==> config.mk <==
export PLATFORM = asap7
export DESIGN_NAME = seg_scan_driver
export DESIGN_NICKNAME = d
export VERILOG_FILES = /design/src/rtl/seg_scan_driver.sv
export SDC_FILE = /design/constraint.sdc
export NUM_CORES = 1
export LEC_CHECK = 0
export BUFFER_PORTS_ARGS = -buffer_cell BUFx2_ASAP7_75t_R
export CAP_MARGIN = 10
export CORE_ASPECT_RATIO = 0.75
export CORE_MARGIN = 0.75
export CORE_UTILIZATION = 30
export CORNER = WC
export DETAILED_ROUTE_END_ITERATION = 6
export GPL_TIMING_DRIVEN = 0
export PLACE_DENSITY = 0.57
export RECOVER_POWER = 50
export SLEW_MARGIN = 15
export SYNTH_ARGS = -nofsm -noshare
export SYNTH_HDL_FRONTEND = slang
export SYNTH_SLANG_ARGS = --single-unit
==> constraint.sdc <==
# times in ps, capacitances in fF
create_clock -name clk -period 870 [get_ports clk]
set_input_delay 130.5 -clock clk [delete_from_list [all_inputs] [get_ports clk]]
set_output_delay 130.5 -clock clk [all_outputs]
set_load 5 [all_outputs]
==> src/rtl/seg_scan_driver.sv <==
// Eight-digit multiplexed seven-segment scanner with double-buffered BCD data,
// per-slot anode blanking and optional leading-zero suppression.
module seg_scan_driver #(
    parameter int unsigned CLK_DIV   = 100000,
    parameter int unsigned BLANK_CYC = 4
) (
    input  logic        clk,
    input  logic        rst_n,
    input  logic [31:0] bcd_in,
    input  logic [7:0]  dp_in,
    input  logic        load,
    input  logic        blank_lz,
    output logic [6:0]  seg,
    output logic        dp,
    output logic [7:0]  an,
    output logic        pending,
    output logic        frame_done
);

    localparam int unsigned CNT_W = (CLK_DIV > 1) ? $clog2(CLK_DIV) : 1;
    localparam logic [CNT_W-1:0] CNT_MAX   = CNT_W'(CLK_DIV - 1);
    localparam logic [CNT_W-1:0] BLANK_END = CNT_W'(BLANK_CYC);

    logic [CNT_W-1:0] r_cnt;
    logic [2:0]       r_idx;
    logic [31:0]      r_disp_bcd, r_shd_bcd;
    logic [7:0]       r_disp_dp, r_shd_dp;
    logic             r_pending, r_frame_done;
    logic [6:0]       r_seg;
    logic             r_dp;
    logic [7:0]       r_an;

    logic             w_tick, w_boundary;
    logic [CNT_W-1:0] w_cnt_nxt;
    logic [2:0]       w_idx_nxt;
    logic [31:0]      w_disp_bcd_nxt, w_shd_bcd_nxt;
    logic [7:0]       w_disp_dp_nxt, w_shd_dp_nxt;
    logic             w_pending_nxt;
    logic [3:0]       w_digit;
    logic             w_lz_blank;
    logic [6:0]       w_seg_dec, w_seg_nxt;
    logic             w_dp_nxt;
    logic [7:0]       w_an_nxt;

    always_comb begin
        w_tick     = (r_cnt == CNT_MAX);
        w_boundary = w_tick && (r_idx == 3'd7);
        w_cnt_nxt  = w_tick ? '0 : r_cnt + CNT_W'(1);
        w_idx_nxt  = w_tick ? r_idx + 3'd1 : r_idx;

        w_shd_bcd_nxt  = load ? bcd_in : r_shd_bcd;
        w_shd_dp_nxt   = load ? dp_in  : r_shd_dp;
        w_pending_nxt  = r_pending;
        w_disp_bcd_nxt = r_disp_bcd;
        w_disp_dp_nxt  = r_disp_dp;
        if (w_boundary) begin
            // A load on the boundary edge bypasses the shadow and lands in this frame.
            if (load) begin
                w_disp_bcd_nxt = bcd_in;
                w_disp_dp_nxt  = dp_in;
            end else if (r_pending) begin
                w_disp_bcd_nxt = r_shd_bcd;
                w_disp_dp_nxt  = r_shd_dp;
            end
            w_pending_nxt = 1'b0;
        end else if (load) begin
            w_pending_nxt = 1'b1;
        end

        w_digit    = w_disp_bcd_nxt[{w_idx_nxt, 2'b00} +: 4];
        w_lz_blank = blank_lz && (w_idx_nxt != 3'd0) &&
                     ((w_disp_bcd_nxt >> {w_idx_nxt, 2'b00}) == 32'd0);

        case (w_digit)
            4'd0:    w_seg_dec = 7'b0000001;
            4'd1:    w_seg_dec = 7'b1001111;
            4'd2:    w_seg_dec = 7'b0010010;
            4'd3:    w_seg_dec = 7'b0000110;
            4'd4:    w_seg_dec = 7'b1001100;
            4'd5:    w_seg_dec = 7'b0100100;
            4'd6:    w_seg_dec = 7'b0100000;
            4'd7:    w_seg_dec = 7'b0001111;
            4'd8:    w_seg_dec = 7'b0000000;
            4'd9:    w_seg_dec = 7'b0000100;
            default: w_seg_dec = 7'b1111110;
        endcase

        w_seg_nxt = 7'b1111111;
        w_dp_nxt  = 1'b1;
        w_an_nxt  = 8'hFF;
        if (w_cnt_nxt >= BLANK_END) begin
            w_dp_nxt = ~w_disp_dp_nxt[w_idx_nxt];
            if (!w_lz_blank) begin
                w_an_nxt  = ~(8'd1 << w_idx_nxt);
                w_seg_nxt = w_seg_dec;
            end
        end
    end

    always_ff @(posedge clk or negedge rst_n) begin
        if (!rst_n) begin
            r_cnt        <= '0;
            r_idx        <= 3'd0;
            r_disp_bcd   <= 32'd0;
            r_disp_dp    <= 8'd0;
            r_shd_bcd    <= 32'd0;
            r_shd_dp     <= 8'd0;
            r_pending    <= 1'b0;
            r_frame_done <= 1'b0;
            r_seg        <= 7'b1111111;
            r_dp         <= 1'b1;
            r_an         <= 8'hFF;
        end else begin
            r_cnt        <= w_cnt_nxt;
            r_idx        <= w_idx_nxt;
            r_disp_bcd   <= w_disp_bcd_nxt;
            r_disp_dp    <= w_disp_dp_nxt;
            r_shd_bcd    <= w_shd_bcd_nxt;
            r_shd_dp     <= w_shd_dp_nxt;
            r_pending    <= w_pending_nxt;
            r_frame_done <= w_boundary;
            r_seg        <= w_seg_nxt;
            r_dp         <= w_dp_nxt;
            r_an         <= w_an_nxt;
        end
    end

    assign seg        = r_seg;
    assign dp         = r_dp;
    assign an         = r_an;
    assign pending    = r_pending;
    assign frame_done = r_frame_done;

endmodule

==> results of run 1 <==
state kept, by name (all words and copies together), names as in the netlist, 3 cells and up:
register and flops:
seg 7, r_cnt 17, an 8, r_idx 3, r_disp_bcd 32, r_disp_dp 8, r_shd_dp 8, r_shd_bcd 32
how the worst max path moves through the flow:
stage / from / to / cells after the start
6_report: r_cnt[2] / seg[6] / 13
3_5_place_dp: r_cnt[5] / seg[2] / 12
5_1_grt: r_cnt[2] / seg[6] / 11
4_1_cts: r_cnt[2] / seg[2] / 12
3_3_place_gp: r_cnt[5] / seg[2] / 12
2_1_floorplan: r_cnt[0] / seg[2] / 12
layout by cell type (no fill, tap or decap), types with 3 or more instances in the layout:
cell type,n
OA211x2,17
AOI22x1,4
AOI211x1,3
OR2x2,21
AND3x1,22
BUFx10,4
OR3x1,29
OR5x1,12
AOI221x1,3
INVx3,3
AOI21x1,11
BUFx2,125
AO21x1,93
OAI21x1,44
AND5x1,3
DFFASRHQNx1,118
BUFx8,3
BUFx16f,16
OAI22x1,3
NOR3x1,3
AO31x2,7
OA31x2,3
OR4x1,15
XNOR2x2,8
AO221x1,5
NOR2x1,31
INVx1,70
NAND2x1,72
OA22x2,3
AND4x1,15
TIEHIx1,118
OA21x2,42
XOR2x2,4
AO32x1,16
AND2x2,41
worst register-to-register path, delay by kind of cell (launching register included):
| family | cells | stage delay [ps] |
|---|---|---|
| AO/OA/AOI/OAI | 5 | 253 |
| buffers and inverters | 3 | 156 |
| flip-flops | 1 | 111 |
| AND/OR/NAND/NOR | 5 | 300 |
routing by layer:
layer,wire (um),share of wire (%),vias to the layer above
M7,0,0,-
M6,0,0,0
M3,1280,43,592
M4,395,13,63
M2,1250,42,4834
M1,-,-,3051
M5,59,2.0,0
per-stage QoR:
step	cells	hold slack [ps]	instance area (um^2)	setup TNS, ps	setup slack, ps
detailed placement	1082	79.5	122	-483	-48.8
CTS	1118	13.7	129	0	2.72
finish	1125	24.1	129	0	16.7
global placement	1080	79.0	121	-455	-47.4
floorplan	900	75.0	113	0	72.3
global route	1125	24.6	129	0	0.330
timing repair:
| action | in CTS | in global routing |
|---|---|---|
| setup buffers | 4 | 7 |
| pin swaps | 2 | 1 |
| endpoints found under the setup margin | 14 | 10 |
| gates resized for setup | 1 | 3 |
power groups by stage:
| stage | clock network [W] | registers, W | logic, W |
|---|---|---|---|
| 3_3_place_gp | 0 | 0.000103 | 0.0000269 |
| 5_1_grt | 0.000200 | 0.000101 | 0.0000290 |
| 6_report | 0.000192 | 0.000101 | 0.0000272 |
| 2_1_floorplan | 0 | 0.000102 | 0.0000188 |
| 3_5_place_dp | 0 | 0.000103 | 0.0000282 |
| 4_1_cts | 0.000195 | 0.000101 | 0.0000283 |
logic make-up after synthesis:
group / Yosys count / synth area share, %
adder cells (fa/ha/maj): 1 / 0.122
other: 1 / 0.0406
XOR/XNOR: 12 / 1.79
flip-flops: 118 / 41.6
buffers and inverters: 125 / 6.53
AND/OR/NAND/NOR: 267 / 22.9
AO/OA/AOI/OAI: 259 / 27.1
cell type report:
class,count,area (um^2)
tap,120,3.50
clock inverter,8,0.714
multi-input combinational,539,55.9
buffer,53,3.88
sequential,118,44.7
fill,1744,225
clock buffer,24,6.55
tie,118,5.16
timing repair buffer,73,5.34
inverter,72,3.18
==> impl_metrics.toml, run 1 <==
[grt]
maximum_number_of_pins_on_one_net_before_global_route_repair = 56
grt_pass1_vias = 7520
grt_pass1_wl_um = 4420
highest_utilization_routing_layer_at_the_global_route_stage = "M2"
grtUsagem2_pct = 21.8
global_route.usage.m4_pct = 4.05
use_m3_pct = 14.9
gr-total-overflow = 0
grtUsageTotal_pct = 8.67

[sta]
finalHoldViolations = 0
fin_crit_ps = 853
maxSlewHeadroom_pct = -30.4
fmax_mhz = 1170
tightest_slew_ps = 417
post-route-period-util_pct = 98.1
rsz0062_at_grt = "false"
finClkSkew_ps = 11.3
finalSetupViolCount = 0
maxSlewViolCount = 107

[drt]
firstDrtPassIters = 4
route.vias.total = 8540
drc = 0
route.detailed.vias_per_inst = 7.59
wl_per_cell_um = 2.65
drtAntennaViolNets = 0
detailedRoute.firstIterationViolations = 239
routed_wl_um = 2980

[setup_path]
crit_type = "reg -> reg"
setup.worst_path.end_class = "register"
worstPathCellList = "OR5x1 > BUFx2 > BUFx2 > NOR2x1 > AO21x1 > NAND2x1 > INVx1 > OA21x2 > AO21x1 > OA221x2 > AND5x1 > AO21x1 > OR2x2"
worst_setup_path_start_kind = "register"
worstPathBufferInverterCount = 3
cp_common_cell = "AO21x1"
critical_path.reg2reg.endpoint = "seg[6]"
worst_r2r_path_depth = 13
critPathTopFamily = "simple AND/OR/NAND/NOR gates"
ff2ff_setup_slack_ps = 17
cpMaxStageDelayCell = "DFFASRHQNx1"
worst_ep_required_time_ps = 951
critical_path_peak_fanout = 10
critical_path_arrival_ps = 934
r2r_start = "r_cnt[2]"
critPathMaxStageDelay_ps = 111

[min_path]
timing.hold.worst.class = "in -> async"

[die]
chip_height_um = 17.9
ioPinCount = 62
initial_core_util_pct = 30.5
floorplan.core_area_um2 = 353
rows = 60
dieArea_um2 = 418
fp.dieW_um = 23.4

[finish]
final_layout_size_suffix_gt1_share_pct = 30.9
antenna_cells_inserted = 0
final_util_pct = 36.5
area_delta_synth_final_pct = 19.8
finalNetCount = 1036

[cts]
clock-sinks = 118
cts_hold_buffers = 0
cts_tree = "built"
clock_latency_late_sink_ps = 117
clk_transition_reported_paths_ps = 18
ctsRootBufferMaster = "BUFx8"
htree_num_levels = 4
max-clock-path-buffers = 2
numCtsBuffers = 17

[run_status]
run_status = "complete, but fails checks"
violations = "slew limit"

[flow_run]
max_cap_viol_count = 0

[yosys]
synthesis.yosys.warnings = 1
ys_top_cells_by_count = "118 x DFFASRHQNx1, 93 x AO21x1, 72 x NAND2x1"
synth_top_area_share_pct = 41.6
ys_seq_area_share_pct = 41.6
synth-main-ff-cell = "DFFASRHQNx1"
share_of_synthesized_registers_carrying_an_async_set_or_reset_pct = 100
synth_top_cell_by_area = "DFFASRHQNx1"
synth.cell_area_um2 = 108
synth.ff_latch_count = 118
yosysMostFrequentCell = "DFFASRHQNx1"
synth_area_leaders = "DFFASRHQNx1 42%, AO21x1 7.6%, NAND2x1 5.9%"
syn_inst = 783
netlist-cell-type-count = 37
post_synth.cell_area_avg_um2 = 0.137

[pwr]
net-switching-power_w = 0.0000820
swShare_pct = 25.6
seq_power_share_pct = 31.6
int_pwr_w = 0.000237
clockPowerShare_pct = 60.0
share_of_power_burned_in_combinational_logic_pct = 8.5
power_density_nw_per_um2 = 2490
static-leakage-power_nw = 1470
post-layout-total-power_w = 0.000321
max-vdd-ir-drop_uv = 1670

[placed_design]
numPortBuffers = 60
globalplace.congestion = 0.629
hpwl_after_detailed_placement_um = 2260
No activity file was read; power rests on OpenSTA's default activity.
==> inputs of run 2 (changes only) <==
CORE_UTILIZATION = 60   (was 30)
PLACE_DENSITY = 0.9   (was 0.57)
==> run 2 against run 1 <==
  * The flow still finishes with violations (slew limit)
  * Maximum frequency up 0.78%
  * Combinational power about the same
  * Global-route usage up 6.0 points
  * Register-to-register slack better by 7 ps
  * Cell count down 3.6%
  * Non-clock buffer count down 5
  * Worst hold slack better by 15 ps
  * Sequential share of layout area up 0.98 points
  * Sequential cell count unchanged
  * Die area down 47%
  * Critical path depth down 1
  * Setup slack better by 6.6 ps
  * Critical path type unchanged
  * Largest power group unchanged
==> impl_metrics.toml, run 2 (same netlist as run 1, synthesis figures left out) <==
[sta]
layout_setup_ws_ps = 23.3
maxSlewViolCount = 49
maxSlewHeadroom_pct = -4.92
fin_crit_ps = 847
hold_ws_ps = 38.7
fmax_mhz = 1180
tightest_slew_ps = 336
rsz0062_at_grt = "false"
finalHoldViolations = 0
post-route-period-util_pct = 97.3
finClkSkew_ps = 8.17
finalSetupViolCount = 0

[placed_design]
hpwl_after_detailed_placement_um = 1940
globalplace.congestion = 0.646
dp.cells = 1046
numPortBuffers = 60
pre_cts_ws_ps = -23.7

[grt]
grtUsageTotal_pct = 14.6
grt_pass1_wl_um = 3990
maximum_number_of_pins_on_one_net_before_global_route_repair = 49
gr-total-overflow = 0
grt_pass1_vias = 7704

[finish]
finalNetCount = 1031
final_cell_mix = "120 x BUFx2, 118 x DFFASRHQNx1, 118 x TIEHIx1, 93 x AO21x1, 72 x NAND2x1"
most_frequent_standard_cell_in_the_layout_excluding_fill_and_tap_cells = "BUFx2"
final_util_pct = 71.6
registers_with_the_most_flip_flops = "r_disp_bcd: 32 flops, r_shd_bcd: 32 flops, r_cnt: 17 flops"
area_delta_synth_final_pct = 16.5
final_layout_size_suffix_gt1_share_pct = 30.4
instances_no_fill = 1084
num-fill-cells = 855
antenna_cells_inserted = 0

[drt]
drtAntennaViolNets = 0
firstDrtPassIters = 4
route.detailed.vias_per_inst = 7.96
drc = 0
route.vias.total = 8629
m4RoutedLength_um = 491
routed_wl_um = 2590
detail_route.wirelength.m2_um = 825
detailedRoute.firstIterationViolations = 249
m3RoutedLength_um = 1220
wl_per_cell_um = 2.39

[cts]
clk_transition_reported_paths_ps = 22
clock-sinks = 118
numCtsBuffers = 17
cts_hold_buffers = 0
ctsRootBufferMaster = "BUFx4"
cts_tree = "built"
max-clock-path-buffers = 2
clock_latency_late_sink_ps = 125
htree_num_levels = 4

[pwr]
max-vdd-ir-drop_uv = 1270
share_of_power_burned_in_combinational_logic_pct = 10.2
clockPowerShare_pct = 52.0
net-switching-power_w = 0.0000726
seq_power_share_pct = 37.8
int_pwr_w = 0.000193
static-leakage-power_nw = 1410
swShare_pct = 27.2
power_density_nw_per_um2 = 2130

[setup_path]
crit_type = "reg -> reg"
setup.worst_path.end_class = "register"
critical_path_peak_fanout = 10
critPathTopFamily = "simple AND/OR/NAND/NOR gates"
worst_setup_path_start_kind = "register"
worst_ep_required_time_ps = 963
worstPathBufferInverterCount = 1
worstPathCellList = "OR5x1 > OR3x1 > BUFx2 > OR5x1 > NAND3x1 > OR3x1 > AND4x1 > AO221x1 > OA21x2 > AND5x1 > AO21x1 > OR2x2"
critical_path_arrival_ps = 940
critPathMaxStageDelay_ps = 110
cpMaxStageDelayCell = "DFFASRHQNx1"

[flow_run]
max_cap_viol_count = 0

[die]
ioPinCount = 62
chip_height_um = 13.1
dieArea_um2 = 222
rows = 42
fp.dieW_um = 17.0
initial_core_util_pct = 61.5
floorplan.core_area_um2 = 175

[run_status]
violations = "slew limit"
run_status = "complete, but fails checks"

[min_path]
timing.hold.worst.class = "in -> reg"
run 2: worst register-to-register path, stage by stage (launching register included):
cell	delay, ps
DFFASRHQNx1	110
OR5x1	93
OR3x1	72
BUFx2	60
OR5x1	88
NAND3x1	42
OR3x1	38
AND4x1	56
AO221x1	53
OA21x2	47
AND5x1	66
AO21x1	50
OR2x2	42
run 2: area by class of cell:
class	count	area [um^2]	area share [%]
Multi-Input combinational cell	539	55.8	44.5
Sequential cell	118	44.7	35.7
Tie cell	118	5.16	4.12
Timing Repair Buffer	68	4.96	3.95
Clock buffer	23	4.37	3.49
Buffer	53	3.89	3.11
Inverter	72	3.18	2.54
Tap cell	84	2.45	1.95
Clock inverter	9	0.787	0.628
run 2: path summary, 6_finish.rpt:
check	startpoint	slack (ps)	endpoint	depth (start not counted)
max reg2reg	r_cnt[0]	23	seg[2]	12
min	bcd_in[1]	39	r_shd_bcd[1]	3
max in group asynchronous	rst_n	521	seg[5]	2
max	r_cnt[0]	23	seg[2]	12
min reg2reg	r_disp_dp[6]	80	r_disp_dp[6]	1
min in group asynchronous	rst_n	48	frame_done	1
run 2: routing by layer:
metal / track usage, % / vias to the layer above / part of all wire (%)
M1: - / 3041 / -
M2: 34.9 / 4572 / 32
M3: 28.2 / 905 / 47
M4: 6.35 / 103 / 19
M5: 2.61 / 8 / 1.9
M6: 0 / 0 / 0.12
M7: 0 / - / 0
run 2: power by group through the flow:
stage                     clock (W)  sequential [W]  combinational [W]
after floorplan                   0        0.000102          0.0000188
after global routing       0.000145        0.000101          0.0000287
after detailed placement          0        0.000103          0.0000276
after global placement            0        0.000103          0.0000262
after CTS                  0.000140        0.000101          0.0000278
final                      0.000139        0.000101          0.0000272
run 2: through the flow:
step | TNS (ps) | instance area, um^2 | total power (W)
global route | 0 | 125 | 0.000275
floorplan | 0 | 113 | 0.000121
finish | 0 | 125 | 0.000267
global placement | -137 | 120 | 0.000129
CTS | 0 | 126 | 0.000268
detailed placement | -155 | 121 | 0.000130
run 2: timing repair:
item / 4_1_cts / 5_1_grt
pin swaps: 1 / 1
setup buffers: 2 / 4
resized for setup: 1 / 2
endpoints found under the setup margin: 13 / 10
hold endpoints to repair: 0 / 0
==> inputs of run 3 (changes only) <==
CAP_MARGIN = 0   (was 10)
REMOVE_ABC_BUFFERS = 1   (was unset)
==> run 3 against run 2 <==
  * Clock power hardly changed
  * Critical endpoint unchanged
  * First-iteration DRC count is 14% lower
  * Non-clock buffer count is 28 lower
  * The flow still finishes with violations (slew limit)
  * Worst hold slack worse by 1.2 ps
==> impl_metrics.toml, run 3 (same netlist as run 1, synthesis figures left out) <==
[drt]
drtAntennaViolNets = 0
detail_route.wirelength.m2_um = 764
m3RoutedLength_um = 1150
drc = 0
route.detailed.vias_per_inst = 7.76
routed_wl_um = 2330
m4RoutedLength_um = 362
detailedRoute.firstIterationViolations = 214
firstDrtPassIters = 4
wl_per_cell_um = 2.21
route.vias.total = 8202

[placed_design]
dp.cells = 1012
numPortBuffers = 61
globalplace.congestion = 0.594
dpl-instance-area_um2 = 119
hpwl_after_detailed_placement_um = 1710

[grt]
grt_pass1_wl_um = 3650
grt_pass1_vias = 7404
gr-total-overflow = 0
maximum_number_of_pins_on_one_net_before_global_route_repair = 49
grtUsageTotal_pct = 13.2

[die]
rows = 42
chip_height_um = 13.1
ioPinCount = 62
floorplan.core_area_um2 = 175
dieArea_um2 = 222
fp.dieW_um = 17.0
initial_core_util_pct = 61.5

[finish]
area_delta_synth_final_pct = 15.8
antenna_cells_inserted = 0
ff_latch_area_um2 = 44.7
finalNetCount = 1004
footprint_of_the_multi_input_gates_um2 = 56.3
instances_no_fill = 1057
final_cell_mix = "118 x DFFASRHQNx1, 118 x TIEHIx1, 93 x AO21x1, 80 x BUFx2, 72 x NAND2x1"
final_design_area_no_fill_um2 = 125
final_layout_size_suffix_gt1_share_pct = 29.3
registers_with_the_most_flip_flops = "r_disp_bcd: 32 flops, r_shd_bcd: 32 flops, r_cnt: 17 flops"
num-fill-cells = 857

[sta]
finClkSkew_ps = 7.85
post-route-period-util_pct = 98.3
finalSetupViolCount = 0
maxSlewViolCount = 95
hold_ws_ps = 37.5
tightest_slew_ps = 332
fin_crit_ps = 855
maxSlewHeadroom_pct = -3.73
fmax_mhz = 1170
finalHoldViolations = 0
rsz0062_at_grt = "false"

[setup_path]
worst_ep_required_time_ps = 963
critical_path_peak_fanout = 11
setup.worst_path.end_class = "register"
crit_type = "reg -> reg"
critical_path_arrival_ps = 948
worst_setup_path_start_kind = "register"

[pwr]
max-vdd-ir-drop_uv = 1770
post-layout-total-power_w = 0.000268
static-leakage-power_nw = 1410
power_density_nw_per_um2 = 2150

[run_status]
run_status = "complete, but fails checks"
violations = "slew limit"

[cts]
clock_latency_late_sink_ps = 126
cts_tree = "built"
clock-sinks = 118
max-clock-path-buffers = 2
numCtsBuffers = 17
htree_num_levels = 4
clk_transition_reported_paths_ps = 21
ctsRootBufferMaster = "BUFx4"

[min_path]
timing.hold.worst.class = "in -> reg"

[flow_run]
max_cap_viol_count = 0
## run 3: cell types whose count changed in the layout (fill, tap and decap cells not counted), sizes merged
cell,before,now
BUF,144,120
NAND3,2,3
INV,81,77
## run 3: worst max-delay path: stages, from the launching register on
cell	delay (ps)
DFFASRHQNx1	116
INVx1	42
AND4x1	85
AND3x2	85
BUFx6f	47
AND3x1	98
AO32x1	66
AO21x1	27
AO21x1	35
OA221x2	53
AND5x1	70
AO21x1	53
OR2x2	44
## run 3: worst paths after layout
check                      slack [ps]     startpoint             to  cells after the start
max in group asynchronous         495          rst_n         seg[0]                      3
setup reg to reg                   15      r_cnt[16]         seg[2]                     12
hold / removal                     37       dp_in[3]    r_shd_dp[3]                      3
hold reg to reg                    81  r_shd_bcd[31]  r_shd_bcd[31]                      1
min in group asynchronous          60          rst_n    r_shd_dp[5]                      2
setup / recovery                   15      r_cnt[16]         seg[2]                     12
## run 3: layout make-up
type                       instances  share of cell area [%]
multi-input combinational        540                    45.2
sequential                       118                    35.9
timing repair buffer              93                    6.04
tie                              118                    4.14
clock buffer                      27                    3.87
inverter                          72                    2.60
tap                               84                    1.97
clock inverter                     5                   0.316
## run 3: report_power, final
group	leakage, nW	total [W]	internal, W	switching [W]
Combinational	1020	0.0000257	0.0000101	0.0000146
Clock	103	0.000141	0.0000898	0.0000510
Sequential	288	0.000101	0.0000979	0.00000280
## run 3: what timing repair did
action	4_1_cts	5_1_grt
endpoints found under the hold margin	0	2
endpoints found under the setup margin	15	10
pin swaps	2	2
hold buffers	0	1
resized for setup	6	6
gates cloned	0	1
setup buffers	6	5
## run 3: routing by layer
layer | part of all wire (%) | vias to the layer above | GRT usage [%]
M7 | 0 | - | 0
M6 | 0.13 | 0 | 0
M5 | 2.1 | 6 | 2.77
M4 | 16 | 74 | 4.03
M3 | 49 | 753 | 26.6
M2 | 33 | 4382 | 31.0
M1 | - | 2987 | -
## run 3: per-stage QoR
stage / worst slack, ps / TNS (ps) / util [%]
finish: 14.8 / 0 / 71.2
global route: 1.62 / 0 / 71.2
CTS: 2.31 / 0 / 71.5
detailed placement: -236 / -3052 / 68.1
global placement: -467 / -8754 / 66.1
floorplan: -153 / -1939 / -
